$ cat config.mk
export PLATFORM = ihp-sg13g2
export DESIGN_NAME = cpu_clock_ctrl_flat
export DESIGN_NICKNAME = d
export VERILOG_FILES = /design/src/rtl/cpu_clock_ctrl_if.sv /design/src/rtl/cpu_clock_ctrl.sv /design/src/flat_wrapper.sv
export SDC_FILE = /design/constraint.sdc
export NUM_CORES = 1
export LEC_CHECK = 0
export ABC_CLOCK_PERIOD_IN_PS = 2260
export BUFFER_PORTS_ARGS = -buffer_cell sg13g2_buf_2
export CAP_MARGIN = 20
export CORE_MARGIN = 25
export CORE_UTILIZATION = 58
export DETAILED_ROUTE_END_ITERATION = 8
export HOLD_SLACK_MARGIN = 0.02
export PLACE_DENSITY = 0.92
export SYNTH_ARGS = -nofsm -noshare
export SYNTH_HDL_FRONTEND = slang
export SYNTH_SLANG_ARGS = --single-unit
$ cat constraint.sdc
create_clock -name clock -period 2.26 [get_ports clock]
set_input_delay 0.113 -clock clock [delete_from_list [all_inputs] [get_ports clock]]
set_output_delay 0.113 -clock clock [all_outputs]
set_load 0.05 [all_outputs]
$ cat src/rtl/cpu_clock_ctrl_if.sv
// ---------------------------------------------------------------------------
// cpu_clock_ctrl_if
// Run-control bundle between the board/CPU side and the cpu_clock_ctrl block.
//
// Signals:
//   mode        run mode: 00 full speed, 01 divided, 10 single-step, 11 halt
//   div_sel     divider tap index for the divided run mode
//   step_n      raw active-low step push button
//   bp_enable   breakpoint armed
//   bp_addr     breakpoint address
//   pc          current CPU program counter
//   resume      level input, rising edge leaves a breakpoint
//   cpu_enable  CPU advances on clock edges where this is 1
//   halted      no enable can be issued without user action
//   bp_hit      breakpoint currently holding the CPU
//   cycle_count saturating count of enabled cycles
//
// Modports:
//   master  board / CPU side, drives the controls and reads the status
//   slave   the run-control block itself
// ---------------------------------------------------------------------------
interface cpu_clock_ctrl_if #(
   parameter int DIV_SEL_WIDTH = 5,
   parameter int PC_WIDTH      = 16,
   parameter int CYCLE_WIDTH   = 32
);
   logic [1:0]               mode;
   logic [DIV_SEL_WIDTH-1:0] div_sel;
   logic                     step_n;
   logic                     bp_enable;
   logic [PC_WIDTH-1:0]      bp_addr;
   logic [PC_WIDTH-1:0]      pc;
   logic                     resume;
   logic                     cpu_enable;
   logic                     halted;
   logic                     bp_hit;
   logic [CYCLE_WIDTH-1:0]   cycle_count;

   modport master (
      output mode, div_sel, step_n, bp_enable, bp_addr, pc, resume,
      input  cpu_enable, halted, bp_hit, cycle_count
   );

   modport slave (
      input  mode, div_sel, step_n, bp_enable, bp_addr, pc, resume,
      output cpu_enable, halted, bp_hit, cycle_count
   );
endinterface

$ cat src/rtl/cpu_clock_ctrl.sv
// ---------------------------------------------------------------------------
// cpu_clock_ctrl
// Run control for the ToastCPU core. Produces a single-domain clock enable
// (cpu_enable) supporting full-speed run, divided-rate run, debounced
// single-step from a push button, and a PC breakpoint with resume.
//
// Ports:
//   clock  system clock (CLOCK_50 domain), the only clock
//   reset  asynchronous active-low reset
//   ctrl   cpu_clock_ctrl_if.slave bundle (mode, div_sel, step_n, bp_enable,
//          bp_addr, pc, resume in; cpu_enable, halted, bp_hit, cycle_count out)
// ---------------------------------------------------------------------------
module cpu_clock_ctrl #(
   parameter int DIV_WIDTH       = 27,
   parameter int DIV_SEL_WIDTH   = 5,
   parameter int DEBOUNCE_CYCLES = 500000,
   parameter int PC_WIDTH        = 16,
   parameter int CYCLE_WIDTH     = 32
) (
   input logic             clock,
   input logic             reset,
   cpu_clock_ctrl_if.slave ctrl
);

   localparam int DEB_W = (DEBOUNCE_CYCLES > 1) ? $clog2(DEBOUNCE_CYCLES) : 1;

   typedef enum logic {
      ST_RUN   = 1'b0,
      ST_BREAK = 1'b1
   } state_t;

   state_t                   state;
   logic                     run_ok;
   logic                     skip;
   logic                     bp_hit_q;
   logic [CYCLE_WIDTH-1:0]   cycle_count;

   logic [DIV_WIDTH-1:0]     divider;
   logic [DIV_WIDTH-1:0]     divider_next;
   logic [DIV_WIDTH-1:0]     tap_mask;
   logic [DIV_SEL_WIDTH-1:0] tap_sel;
   logic                     tick;
   logic                     tick_next;

   logic                     step_meta;
   logic                     step_sync;
   logic                     step_db;
   logic                     step_db_q;
   logic [DEB_W-1:0]         db_count;
   logic                     step_armed;
   logic                     step_req;

   logic                     resume_q;
   logic                     resume_rise;

   logic [PC_WIDTH-1:0]      pc_cur;
   logic [PC_WIDTH-1:0]      bp_addr_cur;
   logic                     pc_at_bp;
   logic                     bp_match;
   logic                     grant;
   logic                     cpu_enable;
   logic                     halted;

   assign pc_cur      = ctrl.pc;
   assign bp_addr_cur = ctrl.bp_addr;
   assign pc_at_bp    = (pc_cur == bp_addr_cur);

   // Tap selection clamps out-of-range selectors to the top divider bit.
   // A tick is flagged when the selected bit is about to go 0->1, using the
   // same tap for the current and next divider value, so changing div_sel
   // can drop a tick but never fabricates one.
   always_comb begin
      tap_sel = ctrl.div_sel;
      if (int'(ctrl.div_sel) >= DIV_WIDTH) begin
         tap_sel = DIV_SEL_WIDTH'(DIV_WIDTH - 1);
      end
      divider_next = divider + DIV_WIDTH'(1);
      tap_mask     = DIV_WIDTH'(1) << tap_sel;
      tick_next    = (|(divider_next & tap_mask)) & ~(|(divider & tap_mask));
   end

   // Free-running divider and the registered tick pulse.
   always_ff @(posedge clock or negedge reset) begin
      if (!reset) begin
         divider <= '0;
         tick    <= 1'b0;
      end else begin
         divider <= divider_next;
         tick    <= tick_next;
      end
   end

   // Step button: two-flop synchronizer, counter-based debounce and a
   // one-cycle request on the debounced released->pressed edge. The sync
   // flops come out of reset reading "pressed" and the request is only
   // armed once a released level has actually been seen, so a button held
   // through reset has to be let go and pressed again to step.
   always_ff @(posedge clock or negedge reset) begin
      if (!reset) begin
         step_meta  <= 1'b0;
         step_sync  <= 1'b0;
         step_db    <= 1'b1;
         step_db_q  <= 1'b1;
         db_count   <= '0;
         step_armed <= 1'b0;
         step_req   <= 1'b0;
      end else begin
         step_meta  <= ctrl.step_n;
         step_sync  <= step_meta;
         step_db_q  <= step_db;
         step_armed <= step_armed | step_sync;
         step_req   <= step_armed & step_db_q & ~step_db;
         if (step_sync != step_db) begin
            if (db_count == DEB_W'(DEBOUNCE_CYCLES - 1)) begin
               step_db  <= step_sync;
               db_count <= '0;
            end else begin
               db_count <= db_count + DEB_W'(1);
            end
         end else begin
            db_count <= '0;
         end
      end
   end

   // Resume is a level; only its rising edge matters.
   always_ff @(posedge clock or negedge reset) begin
      if (!reset) begin
         resume_q <= 1'b0;
      end else begin
         resume_q <= ctrl.resume;
      end
   end

   assign resume_rise = ctrl.resume & ~resume_q;

   // Enable decision. A breakpoint match suppresses the enable in the very
   // cycle the CPU presents bp_addr, so that instruction is not executed.
   // Inside BREAK only a step request lets one instruction through.
   always_comb begin
      bp_match = ctrl.bp_enable & pc_at_bp & ~skip;
      case (ctrl.mode)
         2'b00:   grant = 1'b1;
         2'b01:   grant = tick;
         2'b10:   grant = step_req;
         default: grant = 1'b0;
      endcase
      cpu_enable = 1'b0;
      if (state == ST_RUN) begin
         cpu_enable = run_ok & grant & ~bp_match;
      end else begin
         cpu_enable = run_ok & step_req;
      end
      halted = bp_hit_q | (ctrl.mode == 2'b11) | ((ctrl.mode == 2'b10) & ~cpu_enable) | ~run_ok;
   end

   // Run/break state machine with the skip flag and cycle counter. skip lets
   // the CPU move off bp_addr after a resume or step without retriggering;
   // it clears as soon as the pc differs from the breakpoint address.
   always_ff @(posedge clock or negedge reset) begin
      if (!reset) begin
         state       <= ST_RUN;
         bp_hit_q    <= 1'b0;
         run_ok      <= 1'b0;
         skip        <= 1'b0;
         cycle_count <= '0;
      end else begin
         run_ok <= 1'b1;
         case (state)
            ST_RUN: begin
               if (bp_match) begin
                  state    <= ST_BREAK;
                  bp_hit_q <= 1'b1;
               end
            end
            ST_BREAK: begin
               if (resume_rise) begin
                  state    <= ST_RUN;
                  bp_hit_q <= 1'b0;
               end
            end
            default: begin
               state    <= ST_RUN;
               bp_hit_q <= 1'b0;
            end
         endcase
         if ((state == ST_BREAK) && (step_req || resume_rise)) begin
            skip <= 1'b1;
         end else if (!pc_at_bp) begin
            skip <= 1'b0;
         end
         if (cpu_enable && (cycle_count != '1)) begin
            cycle_count <= cycle_count + CYCLE_WIDTH'(1);
         end
      end
   end

   assign ctrl.cpu_enable  = cpu_enable;
   assign ctrl.halted      = halted;
   assign ctrl.bp_hit      = bp_hit_q;
   assign ctrl.cycle_count = cycle_count;

endmodule

$ cat src/flat_wrapper.sv
// flat-port wrapper written by rule: the top's interface ports become plain ports
module cpu_clock_ctrl_flat 
#(
   parameter int DIV_WIDTH       = 27,
   parameter int DIV_SEL_WIDTH   = 5,
   parameter int DEBOUNCE_CYCLES = 500000,
   parameter int PC_WIDTH        = 16,
   parameter int CYCLE_WIDTH     = 32
)
  (clock, reset, ctrl_mode, ctrl_div_sel, ctrl_step_n, ctrl_bp_enable, ctrl_bp_addr, ctrl_pc, ctrl_resume, ctrl_cpu_enable, ctrl_halted, ctrl_bp_hit, ctrl_cycle_count);
  cpu_clock_ctrl_if #(.DIV_SEL_WIDTH(DIV_SEL_WIDTH), .PC_WIDTH(PC_WIDTH), .CYCLE_WIDTH(CYCLE_WIDTH)) ctrl_i ();
  input logic clock;
  input logic reset;
  input wire logic [$bits(ctrl_i.mode)-1:0] ctrl_mode;
  input wire logic [$bits(ctrl_i.div_sel)-1:0] ctrl_div_sel;
  input wire logic [$bits(ctrl_i.step_n)-1:0] ctrl_step_n;
  input wire logic [$bits(ctrl_i.bp_enable)-1:0] ctrl_bp_enable;
  input wire logic [$bits(ctrl_i.bp_addr)-1:0] ctrl_bp_addr;
  input wire logic [$bits(ctrl_i.pc)-1:0] ctrl_pc;
  input wire logic [$bits(ctrl_i.resume)-1:0] ctrl_resume;
  output wire logic [$bits(ctrl_i.cpu_enable)-1:0] ctrl_cpu_enable;
  output wire logic [$bits(ctrl_i.halted)-1:0] ctrl_halted;
  output wire logic [$bits(ctrl_i.bp_hit)-1:0] ctrl_bp_hit;
  output wire logic [$bits(ctrl_i.cycle_count)-1:0] ctrl_cycle_count;
  assign ctrl_i.mode = ctrl_mode;
  assign ctrl_i.div_sel = ctrl_div_sel;
  assign ctrl_i.step_n = ctrl_step_n;
  assign ctrl_i.bp_enable = ctrl_bp_enable;
  assign ctrl_i.bp_addr = ctrl_bp_addr;
  assign ctrl_i.pc = ctrl_pc;
  assign ctrl_i.resume = ctrl_resume;
  assign ctrl_cpu_enable = ctrl_i.cpu_enable;
  assign ctrl_halted = ctrl_i.halted;
  assign ctrl_bp_hit = ctrl_i.bp_hit;
  assign ctrl_cycle_count = ctrl_i.cycle_count;
  cpu_clock_ctrl #(.DIV_WIDTH(DIV_WIDTH), .DIV_SEL_WIDTH(DIV_SEL_WIDTH), .DEBOUNCE_CYCLES(DEBOUNCE_CYCLES), .PC_WIDTH(PC_WIDTH), .CYCLE_WIDTH(CYCLE_WIDTH)) u_core (.clock(clock), .reset(reset), .ctrl(ctrl_i));
endmodule
# After elaboration in Yosys (flattened, before gate mapping)
# Index checks and enable logic that the tools add are counted.
# word_totals
output_inout_bits	35
ff_bits	90
rom_bits	0
mem_bits_rw	0
in_bits	44
memories	0
word_cells	75
latch_bits	0
# op_classes
mul	0
shift	1
n_eq_ne	10
magnitude_cmp	1
bitwise	24
add_sub_neg	3
reduce_logical	8
mux	13
div_mod_pow	0
# ops
operator	n
bitwise AND 27 bit	2
OR reduction 27 bit	2
2-to-1 mux 19 bit	2
adder 32 x 1 -> 32 bit (second input constant)	1
inequality test 32 bit (second input constant)	1
adder 27 x 1 -> 27 bit (second input constant)	1
left shift 1 x 5 -> 27 bit (first input constant)	1
adder 19 x 1 -> 19 bit (second input constant)	1
equality test 19 bit (second input constant)	1
equality test 16 bit	1
bitwise AND 1 bit	10
inverter 1 bit	8
2-to-1 mux 1 bit	7
greater-or-equal comparator 5 bit (second input constant)	1
2-to-1 mux 5 bit	1
equality test 2 bit (second input constant)	2
inequality test 2 bit (second input constant)	2
OR 1 bit	4
case mux 1 bit (2 select lines)	2
AND reduction 2 bit	2
case mux 1 bit (3 select lines)	1
equality test 2 x 1 -> 1 bit (second input constant)	1
logical AND 1 bit	2
zero test 2 bit	1
other kinds (3)	3

# Depth between registers and ports, before layout
# Gate-level depths: netlist (run 1).
# depth
depth_word	10
mapped_depth	11
depth_no_buf	7

# Least setup slack after synthesis (run 1)
# OpenSTA, ideal clock, no wires.
# synth_timing
path_kind	register to register
start	reg u_core.cycle_count[0], in the netlist u_core.ctrl.cycle_count[0]
end	reg u_core.cycle_count[18], in the netlist u_core.ctrl.cycle_count[18]
t_required_ps	2128
stages_incl_launch_ff	12
synth_period_minus_slack_ps	1631
arrival_ps	1499
path_slack_ps	629
cell_sequence	dfrbpq_1 and2_1 buf_2 and3_2 buf_8 nand3_1 nor3_2 a221oi_1 buf_4 buf_4 nand3_1 xnor2_1
# synth_between
elab_chain_cells	2
word_cells_on_any_way	3
# synth_lines
element	line_no	rtl
from (decl)	cpu_clock_ctrl.sv:36	logic [CYCLE_WIDTH-1:0] cycle_count;
from (signal assigned)	cpu_clock_ctrl.sv:193	cycle_count <= cycle_count + CYCLE_WIDTH'(1);
parallel branches: the longest is 2 deep, another holds adder 32 x 1 -> 32 bit	n/a	
# Several ways; the timed one is not identified.
# A chain may end at the register's enable or synchronous reset.

# Final worst setup path (run 1)
# layout_timing
start	reg u_core.cycle_count[19], in the netlist u_core.ctrl.cycle_count[19]
end	reg u_core.cycle_count[18], in the netlist u_core.ctrl.cycle_count[18]
# layout_between
elab_chain_cells	2
# layout_lines
element	line_no	rtl
inequality test 32 bit	cpu_clock_ctrl.sv:192	if (cpu_enable && (cycle_count != '1)) begin
logical AND 1 bit	cpu_clock_ctrl.sv:192	
# Every way passes these cells.

==> results_dict.tcl, run 1 <==
set metrics [dict create \
    run_status "finished, violations left" \
    failed_checks "max-fanout violations" \
    fp.dieArea_um2 31660 \
    synthesis.nets 608 \
    timing.critical_path.slowest_stage_cell "sg13g2_dfrbpq_1" \
    total_power_mw 3.466 \
    dp.final_hpwl_um 14330 \
    final_cell_mix "sg13g2_dfrbpq_1 (90), sg13g2_buf_2 (78), sg13g2_xnor2_1 (70)" \
    clock-root-buffer "sg13g2_buf_4" \
    yosysUniqueCellTypes 36 \
    wl_per_cell_um 27.79 \
    syn_area_per_cell_um2 16.83 \
    final_core_area_utilization_pct 66.21 \
    postLayoutCellArea_um2 10510 \
    clock_sinks 90 \
    drv_fanout 1 \
    max_stage_delay_ns 0.24 \
    drive_gt1_share_pct 15.56 \
    rsz0062_at_grt "false" \
    dpl-instance-area_um2 10030 \
    routed_wl_um 18400 \
    fmax_mhz 519.0 \
    netlist_instances 564 \
    detailedRoute.firstIterationViolations 307 \
    grt_pass1_vias 4447 \
    worst_case_headroom_to_the_max_slew_limit_pct 83.95 \
    global_route.overflow_total 0 \
    cts.hold.buffers_added 2 \
    area_share_of_the_largest_cell_type_after_synthesis_pct 46.46 \
    synth.yosys.seq_area_share_pct 46.46 \
    maximum_number_of_pins_on_one_net_before_global_route_repair 17 \
    post_drt_via_cell_ratio 6.798 \
    pin_slew_with_the_least_headroom_to_its_limit_ns 0.4025 \
    dominantRegCellSynth "sg13g2_dfrbpq_1" \
    nets 702 \
    vdd_ir_drop_max_mv 4.477 \
    cts_repair_resize_count 0 \
    cts_buffer_depth 2 \
    die_x_um 177.9 \
    floorplan.rows 33 \
    layout.cells.most_common "sg13g2_dfrbpq_1" \
    gr-usage-all-layers_pct 7.973 \
    reg2reg_setup_slack_ns 0.33 \
    critical_path_arrival_ns 2.13 \
    yosysWarnings 1 \
    cts_inserted_buffers 17 \
    drtPass1Iterations 4 \
    holdPathEnd "u_core.ctrl.bp_hit" \
    critPathLaunchType "flop" \
    die-height_um 177.9 \
    drcViolationCount 0 \
    slew_violations 0 \
    antennaDiodeCount 0 \
    placeableCoreArea_um2 15870 \
    fin_worst_skew_ns 0.005517 \
    crit-reg2reg-launch "u_core.ctrl.cycle_count[19]" \
    numPortBuffers 78 \
    worst-setup-path-type "reg2reg" \
    worst_ep_required_time_ns 2.47 \
    crit_path_cell_trace "and4_1 -> and2_1 -> nand4_1 -> nor3_2 -> a221oi_1 -> buf_1 -> buf_1 -> nand3_1 -> xnor2_1" \
    cell_accounting_for_the_most_synthesized_area "sg13g2_dfrbpq_1" \
    period_share_pct 85.25 \
    clk-insertion-delay-late_ns 0.33 \
    hold_path_startpoint "ctrl_bp_enable" \
    hold_class "in2reg" \
    path_clk_slew_ns 0.04 \
    critPathMaxFanout 8 \
    global_route_wire_length_before_repair_um 29130 \
    initial_core_util_pct 59.82 \
    setup-violations-final 0 \
    tritoncts "done" \
    powerDensity_nw_per_um2 329.9 \
    taps 0 \
    yosys-top-cells-area "sg13g2_dfrbpq_1 (46%), sg13g2_xnor2_1 (11%), sg13g2_nand3_1 (3.7%)" \
    max_cap_viols 0 \
    power.static_leakage_nw 399.4 \
    synth_seq_cells 90 \
    final.min_clock_period_ns 1.927 \
    timing.critical_path.mode_cell "sg13g2_buf_1" \
    gp_congestion 0.6222 \
    setup_total_negative_slack_ns 0 \
    route.vias.total 4500 \
    post_drt_antenna_nets 0 \
    top_level_ports 79 \
    whs_path_depth 4 \
    mappedNetlistArea_um2 9491 \
    cts_post_setup_buffers_inserted 0 \
    cp_endpoint_kind "flop" \
    cts_max_level 4 \
    antenna_violations_before_repair 0 \
    final-hold-violation-count 0 \
    reg2reg_depth 9 \
    end_of_the_worst_register_to_register_path "u_core.ctrl.cycle_count[18]" \
    area.growth.synth_to_final_pct 10.69 \
]
[worst max-delay path by stage]
| stage | slack (ns) | start | endpoint | cells after the start |
|---|---|---|---|---|
| floorplan | 0.63 | u_core.ctrl.cycle_count[0] | u_core.ctrl.cycle_count[18] | 11 |
| global placement | 0.55 | u_core.divider[2] | u_core.tick | 8 |
| detailed placement | 0.46 | u_core.divider[8] | u_core.tick | 8 |
| CTS | 0.37 | u_core.ctrl.cycle_count[8] | u_core.ctrl.cycle_count[18] | 9 |
| global route | 0.15 | u_core.ctrl.cycle_count[8] | u_core.ctrl.cycle_count[1] | 9 |
| finish | 0.33 | u_core.ctrl.cycle_count[19] | u_core.ctrl.cycle_count[18] | 9 |
[stage by stage]
step	hold WS [ns]	setup WS, ns	instances
4_1_cts	0.02926	0.3728	661
3_5_place_dp	0.1868	0.4556	636
6_report	0.06832	0.3334	662
3_3_place_gp	0.1850	0.5546	636
2_1_floorplan	0.1452	0.6292	564
5_1_grt	0.04527	0.1490	662
[final cells by class]
cell class / count / area (um^2)
flip-flops and latches: 90 / 4409
clock buffers: 17 / 391.9
repair buffers: 118 / 1025
clock inverters: 6 / 32.66
tie cells: 1 / 7.258
multi-input cells: 407 / 4514
inverters: 23 / 125.2
fillers: 744 / 5362
[sequential cells by signal (all words and copies together) (netlist names)]
| signal | count |
|---|---|
| u_core.ctrl.bp_hit | 1 |
| u_core.ctrl.cycle_count | 32 |
| u_core.db_count | 19 |
| u_core.divider | 27 |
| u_core.resume_q | 1 |
| u_core.run_ok | 1 |
| u_core.skip | 1 |
| u_core.state | 1 |
| u_core.step_armed | 1 |
| u_core.step_db | 1 |
| u_core.step_db_q | 1 |
| u_core.step_meta | 1 |
| u_core.step_req | 1 |
| u_core.step_sync | 1 |
| u_core.tick | 1 |
[report_power, final]
group	total [mW]	internal (mW)	switching [mW]
logic	0.290	0.103	0.187
clock network	0.935	0.541	0.394
registers	2.24	2.21	0.0337
[synth_stat cells, drive strengths merged (14+ instances only)]
cell,n
nor3,15
o21ai,15
nand4,30
nor2,36
dfrbpq,90
xnor2,70
buf,43
xor2,18
a21oi,14
inv,23
nand2b,15
and2,22
nor4,18
nand2,32
nand3,39
[worst max-delay path, delay by kind of cell, from the launching register on]
family                    cells  cell delay [ns]
AOI/OAI and AO/OA             1             0.24
xor gates and xnor gates      1             0.10
buffers and inverters         2             0.32
DFF                           1             0.24
and+or+nand+nor               5             0.91
[cells by family after synthesis]
group,Yosys count,share of synthesized area (%)
XOR/XNOR,88,13.46
flip-flops,90,46.46
multiplexers,9,1.931
AND/OR/NAND/NOR,257,26.15
AO/OA/AOI/OAI,53,6.018
other,1,0.07647
buffers and inverters,66,5.907
[layer usage]
metal	GRT usage [%]	wire length, um
Metal5	0	0
Metal2	21.34	9435
Metal3	11.35	7793
Metal4	0.4173	1171
No activity file was read; power rests on OpenSTA's default activity.
==> inputs of run 2 (changes only) <==
Settings changed: CORE_ASPECT_RATIO from default to 0.8.
==> run 2 against run 1 <==
Net effect:
- worst hold slack worse by 0.0033 ns
- non-clock buffer count down 1
- register-to-register slack worse by 0.08 ns
- critical path depth down 2
- core utilization up 3.2 points
- the run still ends with max-fanout violations unresolved
- sequential share of layout area down 1.3 points
- largest cell class unchanged
- total power up 18%
- clock skew up 0.010 ns
- die area up 0.25%
- via count up 2.2%
- combinational power about the same
- routed wire length up 5.8%
==> results_dict.tcl, run 2 (synthesis gave the netlist of run 1 again) <==
set metrics [dict create \
    run_status "finished, violations left" \
    failed_checks "max-fanout violations" \
    reg2reg_setup_slack_ns 0.25 \
    global_route_wire_length_before_repair_um 30690 \
    fmax_mhz 498.3 \
    wl_per_cell_um 29.44 \
    largest_reg_flops 32 \
    power.share.sequential_pct 54.8 \
    routed_wl_um 19460 \
    combinationalPowerShare_pct 7.1 \
    multi_input_area_um2 4514 \
    fin_worst_skew_ns 0.01547 \
    power.static_leakage_nw 384.0 \
    pin_slew_with_the_least_headroom_to_its_limit_ns 0.3972 \
    slew_violations 0 \
    taps 0 \
    initial_core_util_pct 60.73 \
    clkPwrFrac_pct 38.1 \
    nets 701 \
    p_int_mw 3.380 \
    final.min_clock_period_ns 2.007 \
    footprint_of_the_flip_flops_and_latches_um2 4409 \
    area.growth.synth_to_final_pct 14.30 \
    final.hold.worst_slack_ns 0.06506 \
    cp_endpoint_kind "flop" \
    placed_cells_incl_taps 636 \
    drv_fanout 1 \
    maximum_number_of_pins_on_one_net_before_global_route_repair 17 \
    post_drt_via_cell_ratio 6.955 \
    numPortBuffers 78 \
    critPathMaxFanout 7 \
    instances_no_fill 661 \
    drcViolationCount 0 \
    period_share_pct 88.79 \
    postLayoutCellArea_um2 10850 \
    worst_ep_required_time_ns 2.43 \
    route.vias.total 4597 \
    global_route.overflow_total 0 \
    max_stage_delay_ns 0.38 \
    path_clk_slew_ns 0.03 \
    placeableCoreArea_um2 15630 \
    grt_pass1_vias 4636 \
    rsz0062_at_grt "false" \
    clock_sinks 90 \
    gr-usage-all-layers_pct 8.313 \
    timing.critical_path.mode_cell "sg13g2_nand4_1" \
    clk-insertion-delay-late_ns 0.30 \
    vdd_ir_drop_max_mv 4.269 \
    timing.critical_path.slowest_stage_cell "sg13g2_nor4_2" \
    top_level_ports 79 \
    cts_inserted_buffers 17 \
    dpl-instance-area_um2 10030 \
    gp_congestion 0.6229 \
    clock-root-buffer "sg13g2_buf_8" \
    crit_path_cell_trace "nand4_1 -> nor4_2 -> nand4_1 -> mux2_1 -> nand4_1 -> nor4_2 -> a21oi_2" \
    critical_path_arrival_ns 2.18 \
    tritoncts "done" \
    fillerInstances 654 \
    top_regs "u_core.ctrl.cycle_count: 32 flops, u_core.divider: 27 flops, u_core.db_count: 19 flops" \
    end_of_the_worst_register_to_register_path "u_core.tick" \
    crit-reg2reg-launch "u_core.divider[8]" \
    die-height_um 164.4 \
    worst_case_headroom_to_the_max_slew_limit_pct 84.16 \
    dp.final_hpwl_um 14600 \
    regMostFlops "u_core.ctrl.cycle_count" \
    drive_gt1_share_pct 15.73 \
    antenna_violations_before_repair 0 \
    hold_class "in2async" \
    antennaDiodeCount 0 \
    worst-setup-path-type "reg2reg" \
    power.share.switching_pct 17.58 \
    die_x_um 193.0 \
    detailedRoute.firstIterationViolations 468 \
    fp.dieArea_um2 31740 \
    critPathLaunchType "flop" \
    setup_total_negative_slack_ns 0 \
    setup-violations-final 0 \
    cts_max_level 4 \
    post_drt_antenna_nets 0 \
    drtPass1Iterations 5 \
    final.setup.worst_slack_ns 0.2534 \
    final-hold-violation-count 0 \
    final_cell_mix "sg13g2_dfrbpq_1 (90), sg13g2_buf_2 (79), sg13g2_xnor2_1 (70)" \
    max_cap_viols 0 \
    dp_worst_setup_slack_ns 0.3119 \
    final_core_area_utilization_pct 69.42 \
    total_power_mw 4.101 \
    switching_power_uw 720.9 \
    reg2reg_depth 7 \
    cts_buffer_depth 2 \
    floorplan.rows 29 \
    powerDensity_nw_per_um2 378.0 \
    cts_post_setup_buffers_inserted 0 \
    layout.cells.most_common "sg13g2_dfrbpq_1" \
]
==> run 2: cell count changes in the layout (fill, tap and decap cells not counted), sizes merged <==
cell | previous run | this run
dlygate4sd3 | 3 | 2
==> run 2: worst max-delay path by stage <==
stage | slack [ns] | end | from
floorplan | 0.63 | u_core.ctrl.cycle_count[18] | u_core.ctrl.cycle_count[0]
global placement | 0.44 | u_core.tick | u_core.divider[8]
finish | 0.25 | u_core.tick | u_core.divider[8]
global route | 0.09 | u_core.tick | u_core.divider[8]
CTS | 0.31 | u_core.tick | u_core.divider[8]
detailed placement | 0.31 | u_core.tick | u_core.divider[8]
==> run 2: timing repair <==
action / CTS / global route
endpoints found under the setup margin: 0 / 0
hold buffers: 2 / 0
hold endpoints to repair: 2 / 0
resized for setup: 0 / 0
==> run 2: per-layer routing <==
| layer | vias up | wire length, um | global-route usage (%) |
|---|---|---|---|
| Metal5 | - | 25 | 0 |
| Metal4 | 2 | 1290 | 0.3723 |
| Metal3 | 238 | 8770 | 12.97 |
| Metal2 | 2150 | 9373 | 20.83 |
| Metal1 | 2207 | - | - |
==> run 2: power by group through the flow <==
stage / registers (mW) / logic, mW / clock network [mW]
2_1_floorplan: 2.33 / 0.105 / 0
3_3_place_gp: 2.26 / 0.278 / 0
3_5_place_dp: 2.27 / 0.284 / 0
4_1_cts: 2.25 / 0.289 / 1.58
5_1_grt: 2.25 / 0.308 / 1.65
6_report: 2.25 / 0.289 / 1.56
==> run 2: cell type report <==
type                       instances  share of cell area (%)
inverter                          23                   1.154
multi-input combinational        407                   41.61
clock inverter                     6                  0.3011
timing repair buffer             117                   9.316
sequential                        90                   40.64
clock buffer                      17                   6.908
tie                                1                 0.06690
==> run 2: critical path: cells and delay by family (launching register included) <==
kind / cells / cell delay, ns
DFF: 1 / 0.24
and+or+nand+nor: 5 / 1.37
AOI/OAI and AO/OA: 1 / 0.08
muxes: 1 / 0.20
==> inputs of run 3 (changes only) <==
Settings changed: ABC_AREA from default to 1, CORE_ASPECT_RATIO 0.8 to default, CORE_UTILIZATION 58 to 57.
==> run 3 against run 2 <==
Net effect:
- the flow still finishes with violations (max-fanout violations)
- die area is 5.1% lower
- sequential cell count stayed put
- via count is 5.2% lower
- clock power is 40% lower
- total power is 16% lower
- count of clock-buffer cells in the layout stayed put
- final area is 5.1% lower
- critical path depth is 9 higher
- clock skew is 0.011 ns lower
- combinational power hardly changed
- global-route usage is 0.71 points lower
- critical path type unchanged
- largest power group unchanged
- highest routed layer unchanged
==> results_dict.tcl, run 3 <==
set metrics [dict create \
    clk-insertion-delay-late_ns 0.33 \
    cell_accounting_for_the_most_synthesized_area "sg13g2_dfrbpq_1" \
    die-height_um 173.6 \
    taps 0 \
    pin_slew_with_the_least_headroom_to_its_limit_ns 0.3446 \
    slew_violations 0 \
    switching_power_uw 605.1 \
    hold_class "in2async" \
    global_route.overflow_total 0 \
    drive_gt1_share_pct 22.89 \
    clock_sinks 90 \
    metal4_wirelength_from_detailed_routing_um 874 \
    regMostFlops "u_core.ctrl.cycle_count" \
    floorplan.rows 32 \
    critPathMaxFanout 4 \
    worst_ep_required_time_ns 2.47 \
    fp.dieArea_um2 30120 \
    final.min_clock_period_ns 2.158 \
    post_drt_via_cell_ratio 6.118 \
    clock-root-buffer "sg13g2_buf_4" \
    wl_per_cell_um 24.60 \
    drv_fanout 1 \
    detail_route.wirelength.metal2_um 9352 \
    combinationalPowerShare_pct 8.4 \
    powerDensity_nw_per_um2 335.0 \
    final_cell_mix "sg13g2_buf_2 (83), sg13g2_dfrbpq_1 (83), sg13g2_nand2_1 (71)" \
    placeableCoreArea_um2 14860 \
    cts_max_level 4 \
    synth_top_cells_by_count "sg13g2_dfrbpq_1 (90), sg13g2_nand2_1 (78), sg13g2_inv_1 (65)" \
    critical_path_arrival_ns 2.37 \
    syn_area_per_cell_um2 15.71 \
    route.top_layer_used "Metal5" \
    cp_endpoint_kind "flop" \
    power.static_leakage_nw 350.0 \
    nets 752 \
    postLayoutCellArea_um2 10300 \
    gr-usage-all-layers_pct 7.601 \
    run_status "finished, violations left" \
    route.vias.total 4356 \
    antenna_violations_before_repair 0 \
    vdd_ir_drop_max_mv 7.471 \
    clkPwrFrac_pct 27.1 \
    synth_seq_cells 90 \
    worst-setup-path-type "reg2reg" \
    routed_wl_um 17510 \
    yosysWarnings 1 \
    cts_buffer_depth 2 \
    die_x_um 173.6 \
    dpl-instance-area_um2 9475 \
    synth.yosys.seq_area_share_pct 50.67 \
    top_regs "u_core.ctrl.cycle_count: 32 flops, u_core.divider: 27 flops, u_core.db_count: 19 flops" \
    detailedRoute.firstIterationViolations 304 \
    drtPass1Iterations 4 \
    p_int_mw 2.845 \
    dominantRegCellSynth "sg13g2_dfrbpq_1" \
    fin_worst_skew_ns 0.004873 \
    post_drt_antenna_nets 0 \
    numPortBuffers 78 \
    dp.final_hpwl_um 13500 \
    grt_pass1_vias 4217 \
    power.share.sequential_pct 64.4 \
    area.growth.synth_to_final_pct 18.37 \
    fmax_mhz 463.4 \
    synthesis.nets 598 \
    cell_with_the_most_instances_after_synthesis "sg13g2_dfrbpq_1" \
    power.share.switching_pct 17.54 \
    maximum_number_of_pins_on_one_net_before_global_route_repair 17 \
    global_route_wire_length_before_repair_um 27270 \
    path_clk_slew_ns 0.03 \
    instances_no_fill 712 \
    final-hold-violation-count 0 \
    mappedNetlistArea_um2 8702 \
    tritoncts "done" \
    area_share_of_the_largest_cell_type_after_synthesis_pct 50.67 \
    period_share_pct 95.48 \
    netlist_instances 554 \
    yosysUniqueCellTypes 32 \
    top_level_ports 79 \
    wl_metal3_um 7220 \
    failed_checks "max-fanout violations" \
    gp_congestion 0.5355 \
    cts_inserted_buffers 17 \
    placed_cells_incl_taps 649 \
    initial_core_util_pct 58.54 \
    worst_case_headroom_to_the_max_slew_limit_pct 86.26 \
    antennaDiodeCount 0 \
    largest_reg_flops 32 \
    yosys-top-cells-area "sg13g2_dfrbpq_1 (51%), sg13g2_nand2_1 (6.5%), sg13g2_xnor2_1 (5.2%)" \
    setup-violations-final 0 \
    drcViolationCount 0 \
    max_cap_viols 0 \
    critPathLaunchType "flop" \
]
run 3: kinds of logic after synthesis:
group                     share of synthesized area [%]
and+or+nand+nor                                   31.90
DFF                                               50.67
AOI/OAI and AO/OA                                 3.585
xor gates and xnor gates                          8.007
other                                           0.08340
buffers and inverters                             5.755
run 3: what timing repair did:
action	4_1_cts	5_1_grt
hold buffers	3	0
pin swaps	1	19
gates resized for setup	3	23
setup buffers	1	36
cloned	0	0
setup endpoints to repair	15	32
hold endpoints to repair	3	0
run 3: cell type report:
type | count | area [um^2]
multi-input cells | 387 | 3839
inverters | 67 | 377.4
clock buffers | 17 | 391.9
fillers | 680 | 4563
flip-flops and latches | 90 | 4422
repair buffers | 144 | 1230
tie cells | 1 | 7.258
clock inverters | 6 | 32.66
run 3: layer usage:
layer | up-vias | GRT usage (%)
Metal5 | - | 0
Metal4 | 7 | 0.07274
Metal3 | 162 | 11.32
Metal2 | 1996 | 19.97
Metal1 | 2191 | -
run 3: stage by stage:
step / TNS, ns / utilization, % / hold WS (ns) / power [mW] / worst slack, ns
3_3_place_gp: 0 / 63.75 / 0.1848 / 2.491 / 0.2209
2_1_floorplan: 0 / - / 0.1452 / 2.391 / 0.06912
5_1_grt: -0.4976 / 69.30 / 0.02100 / 3.555 / -0.09650
4_1_cts: 0 / 67.03 / 0.03215 / 3.443 / 0.02378
6_report: 0 / 69.30 / 0.04033 / 3.451 / 0.1021
3_5_place_dp: -0.1373 / 63.75 / 0.1888 / 2.505 / -0.05724
run 3: power groups by stage:
stage,registers [mW],clock network [mW],logic (mW)
2_1_floorplan,2.30,0,0.0892
5_1_grt,2.23,1.02,0.313
3_3_place_gp,2.24,0,0.253
4_1_cts,2.22,0.952,0.268
6_report,2.22,0.936,0.291
3_5_place_dp,2.25,0,0.260
run 3: critical path, cell delays in order (launching register included):
cell and delay, ns:
sg13g2_dfrbpq_2 0.21, sg13g2_nand2_2 0.08, sg13g2_nor3_2 0.11, sg13g2_nand4_1 0.16
sg13g2_nor3_2 0.14, sg13g2_nand4_1 0.18, sg13g2_nor3_2 0.14, sg13g2_nand3_1 0.17
sg13g2_nor3_2 0.10, sg13g2_nand3_1 0.14, sg13g2_nor3_2 0.15, sg13g2_nand2_1 0.14
sg13g2_nand2_1 0.08, sg13g2_nand3_1 0.08, sg13g2_nand2_1 0.06, sg13g2_nor3_2 0.05
sg13g2_nor2b_2 0.04
run 3: path summary, 6_finish.rpt:
check | startpoint | to | slack (ns) | depth (start not counted)
min reg2reg | u_core.step_meta | u_core.step_sync | 0.20 | 0
min | reset | u_core.ctrl.cycle_count[12] | 0.04 | 1
max reg2reg | u_core.divider[1] | u_core.tick | 0.10 | 16
min in group clock | ctrl_bp_addr[11] | u_core.ctrl.bp_hit | 0.14 | 6
max | u_core.divider[1] | u_core.tick | 0.10 | 16
max in group asynchronous | reset | u_core.ctrl.cycle_count[8] | 1.56 | 4
